**src/rtl/idecode_pipe.sv**
```systemverilog
// MIPS decode stage: register file, pending-write scoreboard, RAW/WAW stall,
// one output pipeline register towards EX with valid/ready on both sides.
module idecode_pipe #(
   parameter int XLEN  = 32,
   parameter int NREG  = 32,
   parameter int AW    = 5,
   parameter bit WTHRU = 1'b1
) (
   input  logic            clk,
   input  logic            rst_n,
   input  logic            in_valid,
   output logic            in_ready,
   input  logic [31:0]     in_inst,
   input  logic [XLEN-1:0] in_pc,
   input  logic            flush,
   input  logic            wb_we,
   input  logic [AW-1:0]   wb_rd,
   input  logic [XLEN-1:0] wb_wdata,
   input  logic            rel_v,
   input  logic [AW-1:0]   rel_rd,
   output logic            out_valid,
   input  logic            out_ready,
   output logic [XLEN-1:0] out_pc,
   output logic [5:0]      out_opcode,
   output logic [5:0]      out_func,
   output logic [XLEN-1:0] out_rs_val,
   output logic [XLEN-1:0] out_rt_val,
   output logic [XLEN-1:0] out_imm,
   output logic [AW-1:0]   out_rd,
   output logic [NREG-1:0] busy_q
);

   logic [XLEN-1:0] rf_q [NREG];

   logic            out_valid_q, out_valid_d;
   logic [XLEN-1:0] out_pc_q, out_pc_d;
   logic [5:0]      out_opcode_q, out_opcode_d;
   logic [5:0]      out_func_q, out_func_d;
   logic [XLEN-1:0] out_rs_val_q, out_rs_val_d;
   logic [XLEN-1:0] out_rt_val_q, out_rt_val_d;
   logic [XLEN-1:0] out_imm_q, out_imm_d;
   logic [AW-1:0]   out_rd_q, out_rd_d;
   logic [NREG-1:0] busy_d;

   logic [5:0]      opc;
   logic [AW-1:0]   rs_idx, rt_idx, dec_rd;
   logic            rs_used, rt_used;
   logic [XLEN-1:0] dec_imm;
   logic [XLEN-1:0] rs_val, rt_val;
   logic [NREG-1:0] clr_now, busy_eff;
   logic            hazard, adv, fire;

   // shamt field is not needed by this stage
   logic            unused_shamt;
   assign unused_shamt = ^in_inst[10:6];

   // Field extraction, destination/source-use decode and immediate extension
   always_comb begin
      opc     = in_inst[31:26];
      rs_idx  = AW'(in_inst[25:21]);
      rt_idx  = AW'(in_inst[20:16]);
      dec_rd  = '0;
      if (opc == 6'b000000)
         dec_rd = AW'(in_inst[15:11]);
      else if (opc[5:3] == 3'b001 || opc[5:3] == 3'b100)
         dec_rd = AW'(in_inst[20:16]);
      else if (opc == 6'b000011 || (opc == 6'b000001 && in_inst[20]))
         dec_rd = AW'(5'd31);
      rs_used = !(opc == 6'b000010 || opc == 6'b000011);
      rt_used = (opc == 6'b000000) || (opc[5:1] == 5'b00010) || (opc[5:3] == 3'b101);
      if (opc[5:2] == 4'b0011)
         dec_imm = {{(XLEN-16){1'b0}}, in_inst[15:0]};
      else
         dec_imm = {{(XLEN-16){in_inst[15]}}, in_inst[15:0]};
   end

   // Operand read with optional same-cycle writeback bypass; unused sources read 0
   always_comb begin
      rs_val = '0;
      rt_val = '0;
      if (rs_used && rs_idx != '0) begin
         rs_val = rf_q[rs_idx];
         if (WTHRU && wb_we && wb_rd == rs_idx) rs_val = wb_wdata;
      end
      if (rt_used && rt_idx != '0) begin
         rt_val = rf_q[rt_idx];
         if (WTHRU && wb_we && wb_rd == rt_idx) rt_val = wb_wdata;
      end
   end

   // Hazard check against the scoreboard, honouring same-cycle releases when bypassing
   always_comb begin
      clr_now = '0;
      if (rel_v) clr_now[rel_rd] = 1'b1;
      if (wb_we) clr_now[wb_rd]  = 1'b1;
      busy_eff = WTHRU ? (busy_q & ~clr_now) : busy_q;
      hazard   = (rs_used && busy_eff[rs_idx]) ||
                 (rt_used && busy_eff[rt_idx]) ||
                 (dec_rd != '0 && busy_eff[dec_rd]);
      adv      = !out_valid_q || out_ready;
      in_ready = adv && !hazard && !flush;
      fire     = in_valid && in_ready;
   end

   // Scoreboard next state: clears first, so a same-cycle set wins
   always_comb begin
      busy_d = busy_q;
      if (rel_v) busy_d[rel_rd] = 1'b0;
      if (wb_we) busy_d[wb_rd]  = 1'b0;
      if (flush && out_valid_q) busy_d[out_rd_q] = 1'b0;
      if (fire && dec_rd != '0) busy_d[dec_rd] = 1'b1;
      busy_d[0] = 1'b0;
   end

   // Output register next state: load on issue, drop on consume or flush, else hold
   always_comb begin
      out_valid_d  = out_valid_q;
      out_pc_d     = out_pc_q;
      out_opcode_d = out_opcode_q;
      out_func_d   = out_func_q;
      out_rs_val_d = out_rs_val_q;
      out_rt_val_d = out_rt_val_q;
      out_imm_d    = out_imm_q;
      out_rd_d     = out_rd_q;
      if (fire) begin
         out_valid_d  = 1'b1;
         out_pc_d     = in_pc;
         out_opcode_d = opc;
         out_func_d   = in_inst[5:0];
         out_rs_val_d = rs_val;
         out_rt_val_d = rt_val;
         out_imm_d    = dec_imm;
         out_rd_d     = dec_rd;
      end else if (flush || out_ready) begin
         out_valid_d = 1'b0;
      end
   end

   // Output pipeline register and scoreboard state
   always_ff @(posedge clk or negedge rst_n) begin
      if (!rst_n) begin
         out_valid_q  <= 1'b0;
         out_pc_q     <= '0;
         out_opcode_q <= '0;
         out_func_q   <= '0;
         out_rs_val_q <= '0;
         out_rt_val_q <= '0;
         out_imm_q    <= '0;
         out_rd_q     <= '0;
         busy_q       <= '0;
      end else begin
         out_valid_q  <= out_valid_d;
         out_pc_q     <= out_pc_d;
         out_opcode_q <= out_opcode_d;
         out_func_q   <= out_func_d;
         out_rs_val_q <= out_rs_val_d;
         out_rt_val_q <= out_rt_val_d;
         out_imm_q    <= out_imm_d;
         out_rd_q     <= out_rd_d;
         busy_q       <= busy_d;
      end
   end

   // Register file; index 0 is never written
   always_ff @(posedge clk or negedge rst_n) begin
      if (!rst_n) begin
         for (int i = 0; i < NREG; i++) rf_q[i] <= '0;
      end else if (wb_we && wb_rd != '0) begin
         rf_q[wb_rd] <= wb_wdata;
      end
   end

   assign out_valid  = out_valid_q;
   assign out_pc     = out_pc_q;
   assign out_opcode = out_opcode_q;
   assign out_func   = out_func_q;
   assign out_rs_val = out_rs_val_q;
   assign out_rt_val = out_rt_val_q;
   assign out_imm    = out_imm_q;
   assign out_rd     = out_rd_q;

endmodule

```
**config.mk**
```make
export PLATFORM = asap7
export DESIGN_NAME = idecode_pipe
export DESIGN_NICKNAME = d
export VERILOG_FILES = /design/src/rtl/idecode_pipe.sv
export SDC_FILE = /design/constraint.sdc
export NUM_CORES = 2
export LEC_CHECK = 0
export BUFFER_PORTS_ARGS = -buffer_cell BUFx2_ASAP7_75t_R
export CAP_MARGIN = 20
export CORE_MARGIN = 1.2
export CORE_UTILIZATION = 59
export CORNER = TC
export DETAILED_ROUTE_END_ITERATION = 8
export PLACE_DENSITY = 0.79
export SLEW_MARGIN = 10
export SYNTH_ARGS = -nofsm -noshare
export SYNTH_HDL_FRONTEND = slang
export SYNTH_SLANG_ARGS = --single-unit
```
**constraint.sdc**
```tcl
# times in ps, capacitances in fF
create_clock -name clk -period 781 [get_ports clk]
set_input_delay 156.2 -clock clk [delete_from_list [all_inputs] [get_ports clk]]
set_output_delay 156.2 -clock clk [all_outputs]
set_load 10 [all_outputs]
```
**asap7_excerpts/config.mk**
```make
# From asap7/config.mk (excerpt)
# A value set with ?= is a default, which the design's own settings replace.
export DONT_USE_CELLS          = *x1p*_ASAP7* *xp*_ASAP7*
export DONT_USE_CELLS          += SDF* ICG*
export MIN_ROUTING_LAYER       ?= M2
export MIN_CLK_ROUTING_LAYER   ?= M4
export MAX_ROUTING_LAYER       ?= M7
```
**asap7_excerpts/tech.lef**
```lef
# From asap7/lef/asap7_tech_1x_201209.lef (excerpt)
LAYER M2
  TYPE ROUTING ;
  DIRECTION HORIZONTAL ;
  WIDTH 0.018 ;
  PITCH 0.045 0.036 ;
END M2
LAYER M3
  TYPE ROUTING ;
  DIRECTION VERTICAL ;
  PITCH 0.036 ;
  WIDTH 0.018 ;
END M3
LAYER M4
  TYPE ROUTING ;
  DIRECTION HORIZONTAL ;
  PITCH 0.048 ;
  WIDTH 0.024 ;
END M4
LAYER M5
  TYPE ROUTING ;
  DIRECTION VERTICAL ;
  PITCH 0.048 ;
  WIDTH 0.024 ;
END M5
LAYER M6
  TYPE ROUTING ;
  DIRECTION HORIZONTAL ;
  PITCH 0.064 ;
  WIDTH 0.032 ;
END M6
LAYER M7
  TYPE ROUTING ;
  DIRECTION VERTICAL ;
  PITCH 0.064 ;
  WIDTH 0.032 ;
  TYPE ROUTING ;
  DIRECTION VERTICAL ;
END M7
# From asap7/lef/asap7sc7p5t_28_R_1x_220121a.lef (excerpt)
SITE asap7sc7p5t
  CLASS CORE ;
  SIZE 0.054 BY 0.270 ;
END asap7sc7p5t
```
**asap7_excerpts/setRC.tcl**
```tcl
# From asap7/setRC.tcl (excerpt)
# kohm/um and fF/um, for estimates until the routed wires are extracted.
set_layer_rc -layer M2 -resistance 4.62311E-02 -capacitance 1.84542E-01
set_layer_rc -layer M3 -resistance 3.63251E-02 -capacitance 1.53955E-01
set_layer_rc -layer M4 -resistance 2.03083E-02 -capacitance 1.89434E-01
set_layer_rc -layer M5 -resistance 1.93005E-02 -capacitance 1.71593E-01
set_layer_rc -layer M6 -resistance 1.18619E-02 -capacitance 1.76146E-01
set_layer_rc -layer M7 -resistance 1.25311E-02 -capacitance 1.47030E-01
set_wire_rc -signal -resistance 3.23151E-02 -capacitance 1.73323E-01
set_wire_rc -clock -resistance 5.13971E-02 -capacitance 1.44549E-01
```
**asap7_excerpts/cells.lib**
```liberty
/* An excerpt, not the whole library; the values are those that the flow read. Cells: for some kinds
   of gate, the type with the most instances after synthesis. Some cells of the worst setup path
   after synthesis are included. Delay tables are given for some arcs of that path, cut to the rows
   and columns near its slews and loads. Units and nominal conditions, the same in each file, are
   given once. Everything else is left out. */
/* asap7/lib/NLDM/asap7sc7p5t_AO_RVT_TT_nldm_211120.lib.gz */
library (asap7sc7p5t_AO_RVT_TT_nldm_211120) {
  delay_model : table_lookup;
  capacitive_load_unit (1,ff);
  leakage_power_unit : "1pW";
  time_unit : "1ps";
  voltage_unit : "1V";
  nom_temperature : 25;
  nom_voltage : 0.7;
  operating_conditions (PVT_0P7V_25C) {
    process : 1;
    temperature : 25;
    voltage : 0.7;
  }
  lu_table_template (delay_template_7x7_x1) {
    variable_1 : input_net_transition;
    variable_2 : total_output_net_capacitance;
  }
  cell (AO21x1_ASAP7_75t_R) {
    area : 0.08748;
    leakage_power () {
      value : 121.333;
    }
    pin (Y) {
      direction : output;
      function : "(A1 * A2) + (B)";
    }
    pin (A1) {
      direction : input;
      capacitance : 0.556025;
    }
    pin (A2) {
      direction : input;
      capacitance : 0.57002;
    }
    pin (B) {
      direction : input;
      capacitance : 0.570737;
    }
  }
  cell (AOI211x1_ASAP7_75t_R) {
    area : 0.17496;
    pin (Y) {
      direction : output;
      function : "(!A1 * !B * !C) + (!A2 * !B * !C)";
      timing () {
        related_pin : "A2";
        timing_sense : negative_unate;
        timing_type : combinational;
        cell_fall (delay_template_7x7_x1) {
          index_1 ("20, 40");
          index_2 ("0.72, 1.44, 2.88, 5.76");
          values ( \
            "19.4833, 23.7347, 32.1728, 48.5665", \
            "25.1845, 30.3451, 38.8025, 55.4117" \
          );
        }
      }
    }
    pin (A1) {
      direction : input;
      capacitance : 0.821352;
    }
    pin (A2) {
      direction : input;
      capacitance : 0.905058;
    }
    pin (B) {
      direction : input;
      capacitance : 0.880672;
    }
    pin (C) {
      direction : input;
      capacitance : 0.96419;
    }
  }
}
/* asap7/lib/NLDM/asap7sc7p5t_INVBUF_RVT_TT_nldm_220122.lib.gz */
library (asap7sc7p5t_INVBUF_RVT_TT_nldm_211120) {
  lu_table_template (delay_template_7x7_x1) {
    variable_1 : input_net_transition;
    variable_2 : total_output_net_capacitance;
  }
  cell (BUFx3_ASAP7_75t_R) {
    area : 0.08748;
    pin (Y) {
      direction : output;
      function : "A";
      timing () {
        related_pin : "A";
        timing_sense : positive_unate;
        timing_type : combinational;
        cell_rise (delay_template_7x7_x1) {
          index_1 ("20, 40, 80");
          index_2 ("2.88, 5.76, 11.52");
          values ( \
            "22.7706, 26.961, 34.7612", \
            "28.069, 32.3295, 40.228", \
            "35.2581, 39.5581, 47.4627" \
          );
        }
      }
    }
    pin (A) {
      direction : input;
      capacitance : 0.62959;
    }
  }
  cell (INVx1_ASAP7_75t_R) {
    area : 0.04374;
    pin (Y) {
      direction : output;
      function : "!A";
      timing () {
        related_pin : "A";
        timing_sense : negative_unate;
        timing_type : combinational;
        cell_rise (delay_template_7x7_x1) {
          index_1 ("20, 40, 80");
          index_2 ("0.72, 1.44");
          values ( \
            "11.5932, 15.2686", \
            "15.6899, 20.6986", \
            "21.0838, 28.1233" \
          );
        }
      }
    }
    pin (A) {
      direction : input;
      capacitance : 0.619928;
    }
  }
}
/* asap7/lib/NLDM/asap7sc7p5t_OA_RVT_TT_nldm_211120.lib.gz */
library (asap7sc7p5t_OA_RVT_TT_nldm_211120) {
  lu_table_template (delay_template_7x7_x1) {
    variable_1 : input_net_transition;
    variable_2 : total_output_net_capacitance;
  }
  cell (OA211x2_ASAP7_75t_R) {
    area : 0.11664;
    leakage_power () {
      value : 158.446;
    }
    pin (Y) {
      direction : output;
      function : "(A1 * B * C) + (A2 * B * C)";
    }
    pin (A1) {
      direction : input;
      capacitance : 0.488092;
    }
    pin (A2) {
      direction : input;
      capacitance : 0.516908;
    }
    pin (B) {
      direction : input;
      capacitance : 0.393812;
    }
    pin (C) {
      direction : input;
      capacitance : 0.404454;
    }
  }
  cell (OA21x2_ASAP7_75t_R) {
    area : 0.10206;
    pin (Y) {
      direction : output;
      function : "(A1 * B) + (A2 * B)";
      timing () {
        related_pin : "A2";
        timing_sense : positive_unate;
        timing_type : combinational;
        cell_fall (delay_template_7x7_x1) {
          index_1 ("5, 10");
          index_2 ("1.44, 2.88, 5.76");
          values ( \
            "23.7496, 27.2029, 32.9431", \
            "25.1128, 28.5773, 34.3032" \
          );
        }
      }
    }
    pin (A1) {
      direction : input;
      capacitance : 0.554684;
    }
    pin (A2) {
      direction : input;
      capacitance : 0.584891;
    }
    pin (B) {
      direction : input;
      capacitance : 0.572654;
    }
  }
}
/* asap7/lib/NLDM/asap7sc7p5t_SEQ_RVT_TT_nldm_220123.lib */
library (asap7sc7p5t_SEQ_RVT_TT_nldm_220123) {
  cell (DFFASRHQNx1_ASAP7_75t_R) {
    area : 0.37908;
    leakage_power () {
      value : 288.555;
    }
    pin (QN) {
      direction : output;
      function : "IQN";
    }
    pin (CLK) {
      direction : input;
      capacitance : 0.462899;
    }
    pin (D) {
      direction : input;
      capacitance : 0.561679;
    }
    pin (RESETN) {
      direction : input;
      capacitance : 0.73979;
    }
    pin (SETN) {
      direction : input;
      capacitance : 1.07945;
    }
    ff (IQN,IQNN) {
      clear : "!SETN";
      clocked_on : "CLK";
      next_state : "!D";
      preset : "!RESETN";
    }
  }
}
/* asap7/lib/NLDM/asap7sc7p5t_SIMPLE_RVT_TT_nldm_211120.lib.gz */
library (asap7sc7p5t_SIMPLE_RVT_TT_nldm_211120) {
  lu_table_template (delay_template_7x7_x1) {
    variable_1 : input_net_transition;
    variable_2 : total_output_net_capacitance;
  }
  cell (AND4x1_ASAP7_75t_R) {
    area : 0.10206;
    pin (Y) {
      direction : output;
      function : "(A * B * C * D)";
      timing () {
        related_pin : "A";
        timing_sense : positive_unate;
        timing_type : combinational;
        cell_rise (delay_template_7x7_x1) {
          index_1 ("10, 20, 40, 80");
          index_2 ("0.72, 1.44, 2.88, 5.76");
          values ( \
            "27.5484, 31.7214, 38.6715, 50.9295", \
            "30.1695, 34.3027, 41.2806, 53.5437", \
            "35.3455, 39.5415, 46.5247, 58.8428", \
            "42.5399, 46.7576, 53.8977, 66.5194" \
          );
        }
      }
    }
    pin (A) {
      direction : input;
      capacitance : 0.59462;
    }
    pin (B) {
      direction : input;
      capacitance : 0.552521;
    }
    pin (C) {
      direction : input;
      capacitance : 0.549304;
    }
    pin (D) {
      direction : input;
      capacitance : 0.567779;
    }
  }
  cell (NAND2x1_ASAP7_75t_R) {
    area : 0.08748;
    leakage_power () {
      value : 91.2355;
    }
    pin (Y) {
      direction : output;
      function : "(!A) + (!B)";
    }
    pin (A) {
      direction : input;
      capacitance : 0.990183;
    }
    pin (B) {
      direction : input;
      capacitance : 0.990331;
    }
  }
  cell (NOR2x1_ASAP7_75t_R) {
    area : 0.08748;
    leakage_power () {
      value : 82.0628;
    }
    pin (Y) {
      direction : output;
      function : "(!A * !B)";
    }
    pin (A) {
      direction : input;
      capacitance : 1.00136;
    }
    pin (B) {
      direction : input;
      capacitance : 1.01718;
    }
  }
  cell (OR2x2_ASAP7_75t_R) {
    area : 0.08748;
    pin (Y) {
      direction : output;
      function : "(A) + (B)";
      timing () {
        related_pin : "B";
        timing_sense : positive_unate;
        timing_type : combinational;
        cell_fall (delay_template_7x7_x1) {
          index_1 ("5, 10, 20");
          index_2 ("1.44, 2.88");
          values ( \
            "22.7402, 26.1801", \
            "24.0987, 27.5225", \
            "27.3217, 30.7461" \
          );
        }
      }
    }
    pin (A) {
      direction : input;
      capacitance : 0.506717;
    }
    pin (B) {
      direction : input;
      capacitance : 0.520764;
    }
  }
}
```
==> Word level (Yosys, flattened, before mapping) <==
Index checks and enable logic that the tools add are counted.
Widths: inputs -> output; s select.
{ "word_totals": {"reg_bits": 1201, "wordCells": 155} }
{ "op_classes": {"magnitude_cmp": 14, "eq_ne": 10, "mux": 39, "bitwise": 13, "reduce_logical": 38} }
{ "op_table": {"columns": ["operator", "count"], "rows": [
  ["$bwmux 1024", 1],
  ["$mux 32", 16],
  ["$bmux 32 s5", 2],
  ["$demux 32 s5", 1],
  ["$and 32x32->32", 4],
  ["$not 32->32", 4],
  ["$or 32x32->32", 2],
  ["$lt 5x6->1 const B", 6],
  ["$demux 1 s5", 4],
  ["$ge 5x1->1 const B", 4],
  ["$reduce_bool 5->1", 4],
  ["$logic_and 1x1->1", 19],
  ["$ge 6x6->1 const B", 3],
  ["$not 5->6", 3],
  ["$bmux 1 s5", 3],
  ["$mux 5", 3],
  ["$eq 6x2->1 const B", 2],
  ["$eq 5x5->1", 2],
  ["$logic_or 1x1->1", 9],
  ["$mux 1", 9],
  ["$eq 3x3->1 const B", 2],
  ["$eq 6x1->1 const B", 1],
  ["$logic_not 6->1", 1],
  ["$lt 6x1->1 const B", 1],
  ["other kinds (5)", 8]
]} }

==> Logic depth before layout (Yosys ltp) <==
{ "depth": {"word_depth": 20, "ltp_mapped": 16, "depth_no_buf": 10} }

==> Least setup slack after synthesis <==
Ideal clock, no wire load.
{ "synth_timing": {"path_type": "in2out", "from": "input wb_rd[0]", "to": "output in_ready", "t_arrival_ps": 511.0, "required_time_ps": 624.8, "path_slack_ps": 113.8, "cell_stages": 12, "cell_sequence": "BUFx2 -> INVx1 -> BUFx2 -> AND4x1 -> BUFx3 -> AOI211x1 -> AND2x2 -> OA21x2 -> OA21x2 -> OR4x1 -> OR2x2 -> NOR3x1"} }
{ "synth_between": {"elab_chain_cells": 16, "elab_cells_between_ends": 23, "cone_classes": "order compare: 2; mux: 9; bitwise: 3; reduce/logical: 9"} }
{ "synth_rtl": {"columns": ["element", "line_no", "source"], "rows": [
  ["start, declared", "17", "input logic [AW-1:0] wb_rd,"],
  ["$lt 5x6->1 (not written as such) or $ge 5x1->1 (tied branches)", "95", "if (wb_we) clr_now[wb_rd] = 1'b1;"],
  ["$logic_and 1x1->1 (not written as such)", "95", null],
  ["$mux 1 (not written as such)", "95", null],
  ["$demux 1 s5 *", "95", null],
  ["$or 32x32->32 (no source line) *", null, null],
  ["$mux 32 *", "95", null],
  ["$not 32->32 *", "96", "busy_eff = WTHRU ? (busy_q & ~clr_now) : busy_q;"],
  ["$and 32x32->32 *", "96", null],
  ["$bmux 1 s5 (on tied branches)", "97, 98", null],
  ["$mux 1 (on tied branches)", "97, 98", null],
  ["$logic_and 1x1->1 (on tied branches)", "97, 98", null],
  ["$logic_or 1x1->1", "97", "hazard = (rs_used && busy_eff[rs_idx]) ||"],
  ["$logic_or 1x1->1 *", "98", "(rt_used && busy_eff[rt_idx]) ||"],
  ["$logic_not 1->1 *", "101", "in_ready = adv && !hazard && !flush;"],
  ["$logic_and 1x1->1 * (2 in a row)", "101", null],
  ["end, declared", "12", "output logic in_ready,"]
]} }
Mark *: on every way between the ends. The rest lies on a longest branch, timed or not. The select of a mux whose other input is x is not followed.

==> Worst setup path after layout <==
{ "layout_timing": {"from": "input in_inst[16]", "to": "output in_ready"} }
{ "layout_between": {"elab_chain_cells": 9, "elab_cells_between_ends": 14, "cone_classes": "mux: 6; reduce/logical: 8"} }
{ "layout_rtl": {"columns": ["element", "line_no", "source"], "rows": [
  ["start, declared", "13", "input logic [31:0] in_inst,"],
  ["$mux 5", "65", "else if (opc[5:3] == 3'b001 || opc[5:3] == 3'b100)"],
  ["$mux 5", "63", "if (opc == 6'b000000)"],
  ["$bmux 1 s5", "99", "(dec_rd != '0 && busy_eff[dec_rd]);"],
  ["$mux 1 (not written as such)", "99", null],
  ["$logic_and 1x1->1", "99", null],
  ["$logic_or 1x1->1 *", "98", null],
  ["$logic_not 1->1 *", "101", null],
  ["$logic_and 1x1->1 * (2 in a row)", "101", null]
]} }
Marked as above.

==> The excerpt's cells in the synthesized netlist <==
{ "synth_cell_usage": {"columns": ["cell", "count", "total_area_um2"], "rows": [
  ["AO21x1", 1289, 112.762],
  ["DFFASRHQNx1", 1148, 435.184],
  ["NAND2x1", 994, 86.955],
  ["OA211x2", 974, 113.607],
  ["NOR2x1", 847, 74.096],
  ["INVx1", 744, 32.543],
  ["OA21x2", 204, 20.820],
  ["AND4x1", 30, 3.062],
  ["OR2x2", 19, 1.662],
  ["BUFx3", 13, 1.137],
  ["AOI211x1", 3, 0.525],
  ["other types (32)", 2020, 179.159],
  ["all cells", 8285, 1061.511]
]} }

==> Worst setup path after synthesis, arc by arc <==
Ideal clock, no wire load.
{ "synth_path_start": {"path_type": "in2out", "input_arrival_ps": 156.2} }
{ "synth_path_arcs": {"columns": ["cell", "arc", "edges", "in_slew_ps", "load_cap_fF", "arc_delay_ps"], "rows": [
  ["BUFx2", "A->Y", "fall->fall", 0.0, 5.61, 24.8],
  ["INVx1", "A->Y", "fall->rise", 23.1, 1.00, 13.8],
  ["BUFx2", "A->Y", "rise->rise", 15.4, 5.39, 29.3],
  ["AND4x1", "A->Y", "rise->rise", 27.4, 1.46, 36.4],
  ["BUFx3", "A->Y", "rise->rise", 21.6, 6.56, 28.5],
  ["AOI211x1", "A2->Y", "rise->fall", 23.4, 2.60, 31.6],
  ["AND2x2", "A->Y", "fall->fall", 44.6, 0.58, 31.3],
  ["OA21x2", "A2->Y", "fall->fall", 8.5, 0.58, 22.6],
  ["OA21x2", "A2->Y", "fall->fall", 8.5, 0.57, 22.6],
  ["OR4x1", "D->Y", "fall->fall", 8.4, 0.99, 38.9],
  ["OR2x2", "B->Y", "fall->fall", 16.0, 1.31, 25.7],
  ["NOR3x1", "A->Y", "fall->rise", 10.8, 10.40, 49.3]
]} }
{ "synth_capture": {"t_arrival_ps": 511.0, "required_time_ps": 624.8, "path_slack_ps": 113.8} }

==> impl_metrics.ini <==
[synthesis]
synth_area_um2 = 1060
synth-seq-cells = 1148
yosys_warnings = 1
async_flop_share_pct = 100
synth-main-ff-cell = DFFASRHQNx1
yosys.cell_types.count = 43
synth_area_per_cell_um2 = 0.128
seq_area_frac_synth_pct = 41.0
netlist_instances = 8285

[floorplan]
core.rowCount = 156
core_area_um2 = 1780
start_util_pct = 59.5
boundaryPins = 292
die_w_um = 44.8
die_h_um = 44.8
die-area_um2 = 2010

[critical_path]
cp-startpoint = in_inst[16]
reg2reg_from = busy_q[30]
cp.required_ps = 625
worstPathMaxFanout = 42
cp-end-kind = primary output
reg2reg_depth = 11
crit_arrival_ps = 567
start_kind = input port
reg2reg_setup_slack_ps = 269
crit_type = in -> out

[routing]
antenna_left = 0
avgViaCountPerCell = 8.99
dr_wl_m4_um = 7300
via_count = 85821
first_pass_iters = 5
drt-initial-drc-count = 3224
routed-wl-m3_um = 14700
wirelength_um = 31700
routedWlPerCell_um = 3.32
wl_m2_um = 8450
drcViolationCount = 0

[cts]
cts-root-buf = BUFx8
cts.repair.resized = 0
clkLatencyLatePin_ps = 124
cts.htree.levels = 2
clk_path_buf_depth = 3
cts.sinks = 1148
cts_buffers = 61
postCtsHoldBufs = 0
clkTransAtPathRegs_ps = 18
cts_setup_buffers = 0
cts_tree = done

[sta]
rsz0062_at_grt = false
setup_ws_ps = 57.9
layout_min_cycle_time_ps = 723
hold_viol = 0
skew_ps = 13.9
max_freq_mhz = 1380
relSlewSlack_pct = -26.3
post-route-period-util_pct = 92.6
worst_pin_slew_ps = 404
tns_ps = 0
finalMaxSlewViolations = 249
setup_viol = 0

[place]
io_buffers = 290
gp_congestion = 0.662
dp_slack_ps = 72.2
hpwl_um = 18100

[flow_run]
drv_cap = 0

[grt]
grt_max_degree = 170
grt_pass1_vias = 72994
overflow = 0
grt_pass1_wl_um = 45100
grt_util_all_layers_pct = 18.2

[pwr]
powerDensity_nw_per_um2 = 5370
p_leak_nw = 738
comb_power_share_pct = 36.7
p_clk_share_pct = 21.4
internal_power_w = 0.00380
ir_worst_vdd_mv = 4.51
p_sw_w = 0.00228
power_frac_seq_pct = 41.9
p_sw_share_pct = 37.6

[layout]
syn_to_final_growth_pct = 6.69
drive_above_1_share_pct = 20.9
fin_nets = 9218
diodes = 0

[hold_path]
hold_class = in -> async

[status]
failed_checks = max-slew violations
status = complete, but fails checks
-- power by group through the flow --
stage / Clock (W) / Combinational, W / Sequential, W
final: 0.00130 / 0.00223 / 0.00255
after global routing: 0.00134 / 0.00231 / 0.00257
after CTS: 0.00129 / 0.00220 / 0.00254
after detailed placement: 0 / 0.00219 / 0.00258
after global placement: 0 / 0.00216 / 0.00257
after floorplan: 0 / 0.00188 / 0.00252
-- worst paths after layout --
kind | end
max in group asynchronous | rf_q[159]
setup reg to reg | out_rs_val[24]
hold / removal | out_pc[5]
setup / recovery | in_ready
hold reg to reg | out_rs_val[19]
min in group clk | out_pc[11]
-- per-layer routing --
layer  up-vias  GRT usage [%]  share of wire (%)
M7           -         0.0936              0.060
M6          10          0.134               0.21
M5          70           3.86                3.5
M4        1033           8.48                 23
M3       10149           36.1                 46
M2       45884           41.2                 27
M1       28675              -                  -
-- critical path, cell delays in order --
cell	delay (ps)
BUFx8	28
INVx4	36
OA33x2	57
NAND2x1	44
NOR3x1	28
AO221x1	35
OR5x1	39
OR4x1	37
OR2x2	27
NOR3x1	14
BUFx2	41
-- placed cells by master (no fill, tap or decap), types with 32 or more instances in the layout --
| master | count |
|---|---|
| AO21x1 | 1289 |
| DFFASRHQNx1 | 1148 |
| TIEHIx1 | 1148 |
| NAND2x1 | 994 |
| OA211x2 | 974 |
| NOR2x1 | 847 |
| INVx1 | 736 |
| OR3x1 | 436 |
| AND3x1 | 292 |
| BUFx2 | 287 |
| OA21x2 | 204 |
| AOI21x1 | 121 |
| AND2x2 | 113 |
| BUFx3 | 77 |
| BUFx16f | 58 |
| BUFx6f | 52 |
| OR4x1 | 45 |
| AO32x1 | 34 |
| BUFx10 | 32 |
-- sequential cells by signal, summed over array words and instances, names as in the netlist --
name / cells
busy_q: 31
out_func: 5
out_imm: 12
out_opcode: 6
out_pc: 32
out_rd: 5
out_rs_val: 32
out_rt_val: 32
out_valid: 1
rf_q: 992
-- logic make-up after synthesis --
kind of cell    share of synthesized area (%)
compound gates                           26.4
xor+xnor                                0.166
flops                                    41.0
simple gates                             23.5
buf+inv                                  8.89
other cells                           0.00824
-- final cells by class --
cell class | instances | area (um^2)
clock buffer | 91 | 24.2
sequential | 1148 | 435
clock inverter | 23 | 2.00
timing repair buffer | 450 | 44.8
fill | 9124 | 651
tap | 391 | 11.4
inverter | 744 | 32.8
multi-input combinational | 5551 | 532
tie | 1149 | 50.3
-- cells in the mapped netlist (13+ instances only) --
master       instances  share of area (%)
AO21x1            1289                 11
DFFASRHQNx1       1148                 41
NAND2x1            994                8.2
OA211x2            974                 11
NOR2x1             847                7.0
BUFx2              819                5.6
INVx1              744                3.1
OR3x1              436                3.6
AND3x1             292                2.4
OA21x2             204                2.0
AOI21x1            121                1.3
AND2x2             113               0.93
OR4x1               45               0.43
AO32x1              34               0.37
AND4x1              30               0.29
AO221x1             30               0.41
OR2x2               19               0.16
AND5x1              18               0.20
AO22x1              18               0.22
OAI22x1             14               0.19
BUFx3               13               0.11
OAI21x1             13               0.14
-- per-stage QoR --
stage	std cells	utilization (%)	hold WS (ps)	total power [W]	cell area, um^2
4_1_cts	9539	63.3	32.6	0.00603	1130
3_3_place_gp	9424	61.8	58.4	0.00473	1100
2_1_floorplan	9432	-	56.0	0.00440	1110
3_5_place_dp	9425	61.8	58.9	0.00476	1100
6_report	9547	63.5	33.3	0.00608	1130
5_1_grt	9547	63.5	28.4	0.00622	1130
No activity file was read; power rests on OpenSTA's default activity.
